## src/rtl/scan_test_ctrl.sv

```systemverilog
// scan_test_ctrl: sequencer for one scan chain. For each test it shifts a
// stimulus pattern in, pulses one functional capture cycle, shifts the
// response out and counts the bits that differ from an expected word.
// Optional MISR signature over the unloaded bits: define SCAN_TEST_MISR_EN.
//
// Handshake: start is a level request, accepted only on an edge where the
// FSM is in IDLE (busy=0 and done=0). Once accepted, pattern/expected are
// latched and may change freely. busy is high from the accepting edge until
// DONE. done pulses for one cycle when the results are valid. start seen in
// any other state, including DONE, is ignored.
module scan_test_ctrl #(
  parameter int CHAIN_LEN = 8,
  parameter int CNT_W     = $clog2(CHAIN_LEN+1)
) (
  input  logic                 clk,
  input  logic                 rst,
  input  logic                 start,
  input  logic [CHAIN_LEN-1:0] pattern,
  input  logic [CHAIN_LEN-1:0] expected,
  input  logic                 scan_out,
  output logic                 scan_en,
  output logic                 scan_in,
  output logic                 busy,
  output logic                 done,
  output logic                 pass,
  output logic [CHAIN_LEN-1:0] response,
  output logic [CNT_W-1:0]     mismatch_cnt,
`ifdef SCAN_TEST_MISR_EN
  output logic [15:0]          signature,
`endif
  output logic [2:0]           state_dbg
);

  typedef enum logic [2:0] {
    S_IDLE    = 3'd0,
    S_LOAD    = 3'd1,
    S_CAPTURE = 3'd2,
    S_UNLOAD  = 3'd3,
    S_DONE    = 3'd4
  } state_t;

  state_t               state;
  state_t               state_next;
  logic [CNT_W-1:0]     cnt;
  logic                 last;
  logic [CHAIN_LEN-1:0] pat_sh;
  logic [CHAIN_LEN-1:0] exp_sh;
  logic [CNT_W-1:0]     mm_next;

  // Shift counter reaches the final bit of a LOAD or UNLOAD phase.
  assign last      = (cnt == CNT_W'(CHAIN_LEN-1));
  // Running mismatch count including the bit sampled on this edge.
  assign mm_next   = mismatch_cnt + CNT_W'(scan_out ^ exp_sh[CHAIN_LEN-1]);
  assign state_dbg = state;

  // State register.
  always_ff @(posedge clk or negedge rst) begin
    if (!rst) state <= S_IDLE;
    else      state <= state_next;
  end

  // Next-state logic: fixed-length phases counted by cnt.
  always_comb begin
    state_next = state;
    case (state)
      S_IDLE:    if (start) state_next = S_LOAD;
      S_LOAD:    if (last)  state_next = S_CAPTURE;
      S_CAPTURE:            state_next = S_UNLOAD;
      S_UNLOAD:  if (last)  state_next = S_DONE;
      S_DONE:               state_next = S_IDLE;
      default:              state_next = S_IDLE;
    endcase
  end

  // Registered outputs and datapath; control outputs follow the next state
  // so they are valid for the whole cycle the FSM spends in that state.
  always_ff @(posedge clk or negedge rst) begin
    if (!rst) begin
      scan_en      <= 1'b0;
      scan_in      <= 1'b0;
      busy         <= 1'b0;
      done         <= 1'b0;
      pass         <= 1'b0;
      response     <= '0;
      mismatch_cnt <= '0;
      cnt          <= '0;
      pat_sh       <= '0;
      exp_sh       <= '0;
    end else begin
      scan_en <= (state_next == S_LOAD) || (state_next == S_UNLOAD);
      busy    <= (state_next == S_LOAD) || (state_next == S_CAPTURE) ||
                 (state_next == S_UNLOAD);
      done    <= (state_next == S_DONE);
      cnt     <= ((state_next == state) && ((state == S_LOAD) || (state == S_UNLOAD)))
                 ? cnt + CNT_W'(1) : '0;
      scan_in <= 1'b0;
      case (state)
        S_IDLE: begin
          if (start) begin
            // MSB goes out first so that it ends up in the last cell.
            scan_in      <= pattern[CHAIN_LEN-1];
            pat_sh       <= {pattern[CHAIN_LEN-2:0], 1'b0};
            exp_sh       <= expected;
            response     <= '0;
            mismatch_cnt <= '0;
            pass         <= 1'b0;
          end
        end
        S_LOAD: begin
          if (!last) begin
            scan_in <= pat_sh[CHAIN_LEN-1];
            pat_sh  <= pat_sh << 1;
          end
        end
        S_UNLOAD: begin
          // Last cell comes out first and lands in the MSB of response.
          response     <= {response[CHAIN_LEN-2:0], scan_out};
          exp_sh       <= exp_sh << 1;
          mismatch_cnt <= mm_next;
          if (last) pass <= (mm_next == '0);
        end
        default: ;
      endcase
    end
  end

`ifdef SCAN_TEST_MISR_EN
  logic        misr_fb;
  logic [15:0] sig_next;

  // CRC-16 step (x^16+x^12+x^5+1) over the current unloaded bit.
  assign misr_fb  = signature[15] ^ scan_out;
  assign sig_next = {signature[14:0], 1'b0} ^ (misr_fb ? 16'h1021 : 16'h0000);

  // MISR register: seeded to zero on accept, stepped on every unload edge.
  always_ff @(posedge clk or negedge rst) begin
    if (!rst) begin
      signature <= 16'h0000;
    end else if ((state == S_IDLE) && start) begin
      signature <= 16'h0000;
    end else if (state == S_UNLOAD) begin
      signature <= sig_next;
    end
  end
`endif

endmodule

```

## config.mk

```make
export PLATFORM = ihp-sg13g2
export DESIGN_NAME = scan_test_ctrl
export DESIGN_NICKNAME = d
export VERILOG_FILES = /design/src/rtl/scan_test_ctrl.sv
export SDC_FILE = /design/constraint.sdc
export NUM_CORES = 1
export LEC_CHECK = 0
export ABC_AREA = 1
export CAP_MARGIN = 15
export CORE_MARGIN = 30
export CORE_UTILIZATION = 29
export DETAILED_ROUTE_END_ITERATION = 8
export DONT_BUFFER_PORTS = 1
export SETUP_SLACK_MARGIN = 0.1
export SYNTH_ARGS = -nofsm -noshare
export SYNTH_HDL_FRONTEND = slang
export SYNTH_SLANG_ARGS = --single-unit
```

## constraint.sdc

```tcl
create_clock -name clk -period 2.3 [get_ports clk]
set_input_delay 0 -clock clk [delete_from_list [all_inputs] [get_ports clk]]
set_output_delay 0 -clock clk [all_outputs]
set_load 0.03 [all_outputs]
```

## Word-level counts from Yosys, hierarchy flattened

Index checks and enable logic that the tools add are counted.

- Add/sub/neg operators: 2
- Equal/unequal tests: 12
- Multiplexer cells: 20
- Bitwise logic cells: 1
- Reductions and logical operators: 12

Operator list:

| cell | number |
|---|---|
| $pmux W8 S2 | 3 |
| $mux W8 | 4 |
| $eq A3 B2 Y1 const B | 4 |
| $pmux W3 S4 | 1 |
| $mux W3 | 3 |
| $mux W4 | 2 |
| $pmux W4 S2 | 1 |
| $eq A3 B1 Y1 const B | 2 |
| $ne A2 B2 Y1 const B | 3 |
| $reduce_and A3 Y1 | 2 |
| $add A4 B1 Y4 | 1 |
| $add A4 B1 Y4 const B | 1 |
| $eq A4 B3 Y1 const B | 1 |
| $logic_not A4 Y1 | 1 |
| $logic_or A1 B1 Y1 | 4 |
| $mux W1 | 4 |
| $pmux W1 S2 | 2 |
| $reduce_bool A2 Y1 | 2 |
| $eq A3 B3 Y1 | 1 |
| $eq A3 B3 Y1 const B | 1 |
| $logic_not A3 Y1 | 1 |
| $reduce_and A2 Y1 | 1 |
| $logic_and A1 B1 Y1 | 1 |
| $xor A1 B1 Y1 | 1 |

- Flip-flop bits (word level): 40
- Input port bits: 20
- Output and inout port bits: 20
- Word-level logic and storage cells: 58

## Logic depth before layout (Yosys ltp)

Gate-level depths: netlist (run 1).

- Depth in word-level cells: 6
- Gate-level depth with buffers: 8
- Depth with buffers taken out: 8

## Least setup slack after synthesis (run 1)

No wires, ideal clock.

- Kind: register -> register
- Start: reg, netlist name done
- End: reg pass
- Library setup time: 0.117 ns
- Data arrival time: 0.905 ns
- Required time: 2.183 ns
- Setup slack: 1.277 ns
- Stages on the path, launching flop included: 9
- Path buffers: 0
- Period minus slack after synthesis: 1.023 ns
- Cell sequence: dfrbpq_1 -> nand2b_2 -> nor2_2 -> inv_4 -> nor2_2 -> nor2_2 -> nor2_2 -> nand3_1 -> nand2_1

RTL lines:

| element | RTL line | source |
|---|---|---|
| end signal: assignment | 120 | `if (last) pass <= (mm_next == '0);` |
| end: declaration | 25 | `output logic pass,` |

==> results by group, run 1 <==
Routing
  – Remaining DRCs: 0
  – Metal2 wire length: around 3100 um
  – Metal4 wire len: about 21 um
  – Routed via count: roughly 1.3k
  – Vias per inst: about 5.8
  – Drt total wl: 5950 um
  – Initial DRT Pass Iterations: 4
  – Metal3 WL post-DR: between 2000 and 3000 um
  – Detail Route Antenna Nets: 0
  – DRT iter0 DRCs: between 80 and 90
  – Routed length per instance: between 20 and 30 um

Synthesis
  – Warnings from Yosys: 1
  – Post-synthesis sequential area ratio: between 50% and 60%
  – Avg Cell Area, Syn: around 17 um^2
  – Syn nets: 205
  – Cell variety after synth: 22
  – Dominant cell type by area after synthesis: dfrbpq_1
  – Synth area leaders: dfrbpq_1 (59%), o21ai_1 (8.6%), nand2_1 (6.6%)
  – Netlist Area Pre-Place: between 0.003 and 0.004 mm^2
  – Share of the synthesized area in the top cell type: around 59%
  – Post-Synthesis Cells: 185
  – Seq cells post-synth: 37
  – Synth Flop Type: dfrbpq_1

Clock tree
  – CTS tree: built
  – Num CTS Buffers: 9
  – Max clock buf depth: 2
  – Worst-path clk slew: ~40 ps
  – Resized cells post-CTS: 0
  – H-Tree Depth: 3
  – Clock root cell: buf_4
  – Post-CTS setup buffer count: 0
  – CTS Sinks: 37
  – Skew-Pair Late Insertion Delay: between 200 and 250 ps
  – Hold_buf cts: 18

Timing
  – Final TNS setup: 0 ps
  – RSZ-0062 raised after global routing: false
  – Final Cycle Share: 66.4%
  – FMAX: about 650 MHz
  – Final setup fails: 0
  – Worst Skew: 3.59 ps
  – Post-layout minimum cycle time: 1530 ps
  – Final hold vios: 0
  – Max-slew violations: 0
  – Pins over their fanout limit: 0
  – Max_slew headroom: 86.7%
  – Least-Margin Pin Slew: 334 ps

Global route
  – Vias in the first global route: 1315
  – Total GRT Usage: approximately 3.2%
  – Largest net degree at the start of global routing: 38
  – First-pass GRT wire length: 8820 um
  – Antenna violations before repair: 0
  – Total gr overflow: 0

Floorplan
  – Core region area: about 0.010 mm^2
  – Die Ht: ~160 um
  – Num rows: 27
  – Die width: 163 um
  – Io pins: 40
  – DIE AREA: 0.0265 mm^2
  – Starting Density: between 20% and 30%
  – N_taps: 0

Setup path
  – CP Launch Type: flop
  – Critical Path RT: approximately 2400 ps
  – RR Endpoint: exp_sh[2]
  – R2R Path Start: done
  – R2r worst-path depth: 7
  – Worst EP arrival: roughly 1600 ps
  – Reg2reg setup slack: about 770 ps
  – Setup CP Type: reg -> reg
  – CP endpoint kind: flop
  – Crit path max fanout: 8

Worst hold path
  – Hold Path Class: in -> reg
  – Hold path start: start
  – Hold Path End: scan_in
  – Hold depth: 4

Job
  – MaxCap Viol Count: 0

Power and ir drop
  – Worst vdd ir: 2.72 mV
  – Pwr Density: around 640 mW/mm^2
  – Lkg Pwr: 448 nW

Final layout
  – Post-route core utilization: 33.6%
  – Multi-input gate area: ~1000 um^2
  – Register Area: 0.00181 mm^2
  – Layout cell share with drive strength beyond 1: around 8.6%
  – N_diodes: 0
  – Final nets: 239
  – FILL cells: 689
  – Area Overhead vs Synth: 14.6%

Outcome
  – Outcome: finished, final reports clean

Placement
  – Port Buffer Count: 0
  – GP Congestion: 0.490
  – DP HPWL: around 4500 um
[cell families (layout without fill, tap and decap cells)]
family / count (synthesis) / in the layout / synth area share, %
AOI/OAI and AO/OA: 45 / 45 / 13.7
xor gates and xnor gates: 4 / 4 / 1.90
and+or+nand+nor: 61 / 61 / 16.7
buffers and inverters: 38 / 73 / 8.48
DFF: 37 / 37 / 59.2
[report_power, final]
group	total, mW	internal, mW	switching (mW)
Combinational	0.509	0.186	0.323
Sequential	1.44	1.23	0.213
Clock	0.291	0.147	0.143
Total	2.24	1.56	0.679
[worst max-delay path by stage]
stage,from,endpoint,slack (ps),depth (start not counted)
after floorplan,done,pass,1280,8
after global placement,scan_en,exp_sh[1],820,7
after detailed placement,scan_en,exp_sh[4],750,7
after CTS,scan_en,exp_sh[4],740,7
after global routing,done,exp_sh[4],640,7
final,done,exp_sh[2],770,7
[state kept, by name (all words and copies together), names as in the netlist]
name	flops
busy	1
cnt	4
done	1
exp_sh	8
mismatch_cnt	4
pass	1
pat_sh	7
response	8
scan_en	1
scan_in	1
state_dbg	1
[cell usage after synthesis (2+ instances only)]
master	n
dfrbpq_1	37
inv_1	29
o21ai_1	29
nand2_1	28
nor2_1	11
a21oi_1	9
a22oi_1	7
nand3_1	6
nor2_2	6
nor3_1	4
buf_2	3
xnor2_1	3
buf_1	2
inv_4	2
nand3b_1	2
[stage by stage]
| step | hold slack [ps] | cell area (um^2) | total power [mW] | instances | setup WS [ps] |
|---|---|---|---|---|---|
| after floorplan | 97.0 | 3060 | 1.83 | 185 | 1280 |
| after global placement | 106 | 3020 | 1.93 | 184 | 823 |
| after detailed placement | 111 | 3020 | 1.94 | 184 | 755 |
| after CTS | 38.3 | 3470 | 2.26 | 214 | 744 |
| after global routing | 47.3 | 3510 | 2.38 | 220 | 644 |
| final | 39.8 | 3510 | 2.24 | 220 | 772 |
[cells in the final DEF (no fill, tap or decap), drive strengths merged]
cell type	Yosys	routed
dfrbpq	37	37
nand3	6	6
xnor2	3	3
inv	31	34
nand4	1	1
nand3b	2	2
a22oi	7	7
buf	7	21
a21oi	9	9
nand2b	2	2
nor2	17	17
nand2	29	29
o21ai	29	29
nor3	4	4
xor2	1	1
dlygate4sd3	0	18
[per-layer routing]
layer | GRT usage (%) | up-vias | part of all wire, %
Metal1 | - | 697 | -
Metal2 | 7.68 | 573 | 53
Metal3 | 5.19 | 6 | 47
Metal4 | 0 | 0 | 0.35
Metal5 | 0 | - | 0
[cell type report]
type / instances / share of cell area (%)
multi-input cells: 110 / 28.2
inverters: 31 / 5.12
flip-flops and latches: 37 / 51.7
clock inverters: 3 / 0.465
clock buffers: 9 / 3.72
repair buffers: 30 / 10.9
[critical path, cell delays in order (launching register included)]
cell and delay [ps]:
dfrbpq_1 390, nand2b_2 220, nor2_2 90, buf_1 150
nor2_2 200, inv_4 70, buf_1 160, o21ai_1 110
(Power assumes the default switching activity.)
==> run 2, diff against run 1 <==
- clock period: 2.3 -> 1.4 ns (I/O delays scaled with it)
==> run 2 against run 1 <==
Net effect:
- cell count grew 2.7%
- hold slack gained 12 ps
- routed wire length rose by 2.6%
- clock power up 67%
- design area grew 1.8%
- sequential share of layout area shrank 0.92 points
- non-clock buffer count is 6 higher
- first-iteration DRC count decreased by 35%
- critical endpoint is now pat_sh[1]
- highest routed layer unchanged
==> results by group, run 2 (same netlist as run 1, synthesis figures left out) <==
Setup path
  – R2R Path Start: cnt[0]
  – CP Cell Sequence: nand3_1, nor2_2, inv_1, nand2_1, nand2_2, buf_1, o21ai_1
  – Setup CP Type: reg -> reg
  – Crit path max fanout: 8
  – Critical Path RT: 1500 ps
  – CP endpoint kind: flop
  – Reg2reg setup slack: ~240 ps
  – R2r worst-path depth: 7
  – Worst EP arrival: roughly 1300 ps
  – Worst path buffer plus inverter count: 2
  – RR Endpoint: pat_sh[1]
  – Crit path max-delay family: simple AND/OR/NAND/NOR gates
  – CP max-delay cell: dfrbpq_1
  – CP Launch Type: flop
  – Slowest stage delay, CP: 220 ps

Placement
  – DP HPWL: between 4000 and 5000 um
  – Port Buffer Count: 0
  – Placed inst area: just over 0.003 mm^2
  – GP Congestion: between 0.4 and 0.5

Final layout
  – Largest regs: exp_sh x8, response x8, pat_sh x7
  – Most frequent cells in the layout: dfrbpq_1 (37), inv_1 (32), o21ai_1 (29)
  – Final nets: roughly 250
  – Fin area: 0.00357 mm^2
  – Area Overhead vs Synth: 16.7%
  – FILL cells: 700
  – Commonest non-fill, non-tap cell in the layout: dfrbpq_1
  – Layout cell share with drive strength beyond 1: between 10% and 20%
  – Post-route core utilization: approximately a third
  – N_diodes: 0

Timing
  – Hold WS: slightly above 50 ps
  – Worst Skew: ~4 ps
  – Pins over their fanout limit: 0
  – Max_slew headroom: slightly below 90%
  – Least-Margin Pin Slew: ~290 ps
  – Final TNS setup: 0 ps
  – Final Cycle Share: 82.7%
  – Final hold vios: 0
  – RSZ-0062 raised after global routing: false
  – Max-slew violations: 0
  – FMAX: approximately 860 MHz
  – Post-layout minimum cycle time: 1160 ps
  – Final setup fails: 0

Clock tree
  – Num CTS Buffers: 9
  – Clock root cell: buf_4
  – Max clock buf depth: 2
  – Skew-Pair Late Insertion Delay: approximately 230 ps
  – H-Tree Depth: 3
  – Worst-path clk slew: ~40 ps
  – CTS tree: built
  – CTS Sinks: 37
  – Post-CTS setup buffer count: 0

Floorplan
  – N_taps: 0
  – Num rows: 27
  – Io pins: 40
  – Core region area: about 0.010 mm^2
  – Die width: 163 um
  – Die Ht: between 150 and 200 um
  – DIE AREA: approximately 0.026 mm^2
  – Starting Density: 29.3%

Global route
  – Vias in the first global route: around 1.4k
  – Total gr overflow: 0
  – Antenna violations before repair: 0
  – Total GRT Usage: under 10%
  – First-pass GRT wire length: roughly 9000 um
  – Largest net degree at the start of global routing: 38

Routing
  – Drt total wl: ~6100 um
  – DRT iter0 DRCs: 53
  – Routed via count: ~1.3k
  – Routed length per instance: about 27 um
  – Initial DRT Pass Iterations: 4
  – Remaining DRCs: 0
  – Vias per inst: ~5.7
  – Detail Route Antenna Nets: 0

Power and ir drop
  – Clock share of power: 13.1%
  – Worst vdd ir: approximately 7.6 mV
  – Lkg Pwr: between 400 and 500 nW
  – Sw Pwr: 1.13 mW
  – Combinational Power Share: 24.5%
  – P_int: 2.58 mW
  – Design Power: roughly 3.7 mW
  – Net Sw Frac: between 30% and 40%
  – Flop pwr share: a little over three fifths
  – Pwr Density: 1040 mW/mm^2

Worst hold path
  – Hold Path End: mismatch_cnt[0]
  – Hold Path Class: in -> reg
  – Hold path start: scan_out
  – Hold depth: 3

Job
  – MaxCap Viol Count: 0

Outcome
  – Outcome: finished, final reports clean
## run 2: changes by cell type in the layout (fill, tap and decap cells not counted)
cell | previous run | this run
buf_1 | 12 | 15
buf_2 | 0 | 2
dlygate4sd3_1 | 18 | 19
nor2_1 | 11 | 9
nor2_2 | 6 | 8
## run 2: area by class of cell
class,instances,area [um^2],area share [%]
Multi-Input combinational cell,110,996,27.9
Clock inverter,3,16.3,0.457
Inverter,31,180,5.03
Timing Repair Buffer,36,437,12.2
Clock buffer,9,131,3.66
Sequential cell,37,1810,50.7
## run 2: worst min-delay path, delay by kind of cell
family / cells / cell delay [ps]
xor+xnor: 2 / 190
compound gates: 1 / 60
## run 2: worst max-delay path by stage
stage | to | cells after the start | startpoint | slack (ps)
after floorplan | pass | 8 | done | 380
after global placement | pat_sh[4] | 7 | cnt[0] | 260
after detailed placement | pat_sh[1] | 7 | cnt[0] | 200
after CTS | busy | 1 | rst | 180
after global routing | pat_sh[5] | 7 | cnt[0] | 110
final | pat_sh[1] | 7 | cnt[0] | 240
## run 2: routing by layer
layer	global-route usage, %	wire (um)
Metal2	7.84	3310
Metal3	5.21	2770
Metal4	0	25
Metal5	0	0
## run 2: metrics by stage
step | cells | worst slack (ps)
4_1_cts | 219 | 176
6_report | 226 | 242
5_1_grt | 226 | 109
2_1_floorplan | 185 | 377
3_5_place_dp | 189 | 200
3_3_place_gp | 189 | 255
## run 2: power groups by stage
stage	registers [mW]	logic, mW	clock network [mW]
detailed placement	2.35	0.858	0
global route	2.36	1.04	0.540
global placement	2.35	0.848	0
finish	2.32	0.912	0.487
CTS	2.34	0.912	0.497
floorplan	2.30	0.697	0
## run 2: timing repair
item / 4_1_cts / 5_1_grt
gates resized for setup: 0 / 2
setup endpoints to repair: 0 / 6
hold endpoints to repair: 54 / 1
hold buffers: 18 / 1
==> run 3, diff against run 2 <==
- ABC_AREA: 1 -> 0
- clock period: 1.4 -> 1 ns (I/O delays scaled with it)
==> run 3 against run 2 <==
Net effect:
- the run now ends with max-fanout violations unresolved
- global-route usage up 0.13 points
- sequential power up 39%
- sequential cell count unchanged
- design area up 5.2%
- clock skew about the same
- first-iteration DRC count up 19%
- hold slack worse by 36 ps
- critical path depth down 2
- critical path type unchanged
- largest cell class unchanged
- highest routed layer unchanged
==> results by group, run 3 <==
Final layout
  – Fin area: roughly 0.0038 mm^2
  – Area Overhead vs Synth: 25.3%
  – Layout cell share with drive strength beyond 1: 18.1%
  – N_diodes: 0
  – Commonest non-fill, non-tap cell in the layout: dfrbpq_1
  – Final nets: 241
  – Largest regs: exp_sh x8, response x8, pat_sh x7
  – Most frequent cells in the layout: dfrbpq_1 (30), buf_1 (27), inv_1 (23), o21ai_1 (23), dlygate4sd3_1 (18)
  – FILL cells: 639

Synthesis
  – Most common cell in the synthesized netlist: dfrbpq_1
  – Main combinational cell family by area after synthesis: compound AO/OA/AOI/OAI gates
  – Syn nets: around 190
  – Cell variety after synth: 26
  – XOR/XNOR Fraction of Synth Area: 2.42%
  – Share of the synthesized area in the top cell type: 60.4%
  – Simple-gate area share of the yosys netlist: about 15%
  – Synth cell count leaders: dfrbpq_1 (37), o21ai_1 (23), inv_1 (20)
  – Synth Flop Type: dfrbpq_1
  – Warnings from Yosys: 1
  – Mux cell area share after synthesis: 0.605%
  – Dominant cell type by area after synthesis: dfrbpq_1
  – Avg Cell Area, Syn: roughly 18 um^2
  – Compound-Gate Fraction of Synth Area: between 10 and 15%
  – Post-Synthesis Cells: between 150 and 200
  – Netlist Area Pre-Place: between 0.002 and 0.003 mm^2
  – Synth area leaders: dfrbpq_1 (60%), o21ai_1 (7.0%), nand2_1 (3.9%)
  – Post-synthesis sequential area ratio: 60.4%
  – Seq cells post-synth: 37

Setup path
  – Worst path buffer plus inverter count: 1
  – Worst EP arrival: slightly above 1000 ps
  – R2r worst-path depth: 5
  – Critical Path RT: 1110 ps
  – CP Launch Type: flop
  – CP max-delay cell: dfrbpq_2
  – Top cell by count, worst path: a21o_1
  – Crit path max fanout: 7
  – CP Cell Sequence: nor2b_2, a22oi_1, buf_1, a21o_1, a21o_1
  – Number of stages on the worst setup path: 5
  – Crit path max-delay family: compound AO/OA/AOI/OAI gates
  – Slowest stage delay, CP: 220 ps
  – Setup CP Type: reg -> reg
  – CP endpoint kind: flop

Routing
  – Remaining DRCs: 0
  – Routed via count: approximately 1.3k
  – Vias per inst: a little under 6
  – Drt total wl: ~6400 um
  – DRT iter0 DRCs: 63
  – Detail Route Antenna Nets: 0
  – Routed length per instance: 28.5 um
  – Initial DRT Pass Iterations: 4

Floorplan
  – DIE AREA: approximately 0.026 mm^2
  – Io pins: 40
  – Die width: between 150 and 200 um
  – N_taps: 0
  – Num rows: 26
  – Core region area: 0.00995 mm^2
  – Starting Density: 30.1%
  – Die Ht: between 150 and 200 um

Global route
  – Total GRT Usage: around 3.3%
  – Vias in the first global route: approximately 1.3k
  – Total gr overflow: 0
  – Antenna violations before repair: 0
  – Largest net degree at the start of global routing: 38
  – First-pass GRT wire length: 9190 um

Outcome
  – Outcome: finished, violations left
  – Failing checks: max-fanout violations

Timing
  – Final Cycle Share: 92.2%
  – FMAX: ~1100 MHz
  – Max-slew violations: 0
  – Pins over their fanout limit: 1
  – Worst Skew: 4.26 ps
  – Final TNS setup: 0 ps
  – Final setup fails: 0
  – Least-Margin Pin Slew: between 300 and 400 ps
  – RSZ-0062 raised after global routing: true
  – Post-layout minimum cycle time: 922 ps
  – Max_slew headroom: 87.9%
  – Final hold vios: 0

Clock tree
  – Clock root cell: buf_4
  – H-Tree Depth: 3
  – CTS Sinks: 37
  – Max clock buf depth: 2
  – CTS tree: built
  – Worst-path clk slew: 40 ps
  – Skew-Pair Late Insertion Delay: 220 ps
  – Num CTS Buffers: 9

Placement
  – Placed inst area: between 0.003 and 0.004 mm^2
  – DP HPWL: between 4000 and 5000 um
  – GP Congestion: 0.514
  – Port Buffer Count: 0

Power and ir drop
  – Lkg Pwr: 406 nW
  – Worst vdd ir: ~8.1 mV
  – Pwr Density: roughly 1500 mW/mm^2
  – Design Power: 5.73 mW

Worst hold path
  – Hold Path Class: in -> reg
  – Hold depth: 3

Job
  – MaxCap Viol Count: 0
## run 3: worst paths after layout
check | slack (ps) | startpoint | to
min reg2reg | 300 | pat_sh[1] | pat_sh[2]
max reg2reg | 80 | scan_en | mismatch_cnt[3]
min | 20 | start | busy
max in group asynchronous | 530 | rst | exp_sh[5]
max | 80 | scan_en | mismatch_cnt[3]
min in group asynchronous | 430 | rst | exp_sh[2]
## run 3: layout make-up
cell class,instances,area (um^2),share of cell area (%)
Clock buffer,13,160,4.25
Clock inverter,3,16.3,0.434
Inverter,20,109,2.90
Multi-Input combinational cell,102,1030,27.4
Sequential cell,37,1830,48.6
Timing Repair Buffer,51,619,16.5
## run 3: cell families (layout without fill, tap and decap cells)
kind of cell	count (synthesis)	in the layout
muxes	1	1
DFF	37	37
and+or+nand+nor	53	53
AOI/OAI and AO/OA	43	43
xor gates and xnor gates	5	5
buffers and inverters	30	87
## run 3: per-stage QoR
step / setup slack [ps] / instances / util, % / hold slack [ps]
6_report: 77.6 / 226 / 37.8 / 16.4
5_1_grt: 31.2 / 226 / 37.8 / 15.2
4_1_cts: 84.6 / 213 / 35.7 / -123
3_5_place_dp: 52.5 / 177 / 30.8 / 102
3_3_place_gp: 61.2 / 177 / 30.8 / 101
2_1_floorplan: 99.5 / 169 / - / 95.6
## run 3: routing by layer
layer / up-vias / global-route usage, % / routed length [um]
Metal5: - / 0 / 0
Metal4: 0 / 0 / 76
Metal1: 706 / - / -
Metal2: 598 / 8.07 / 3540
Metal3: 24 / 5.48 / 2820
## run 3: timing repair
action	4_1_cts	5_1_grt
setup endpoints to repair	18	26
gates resized for setup	5	20
gates cloned	0	0
setup buffers	3	11
hold buffers	17	2
pin swaps	1	9
endpoints found under the hold margin	54	37
## run 3: power breakdown
group / switching (mW) / total (mW) / internal, mW
Clock: 0.347 / 0.731 / 0.383
Combinational: 0.994 / 1.77 / 0.779
Sequential: 0.404 / 3.23 / 2.83
## run 3: worst register-to-register path, stage by stage (launching register included)
cell	delay, ps
dfrbpq_2	220
nor2b_2	130
a22oi_1	150
buf_1	100
a21o_1	100
a21o_1	110
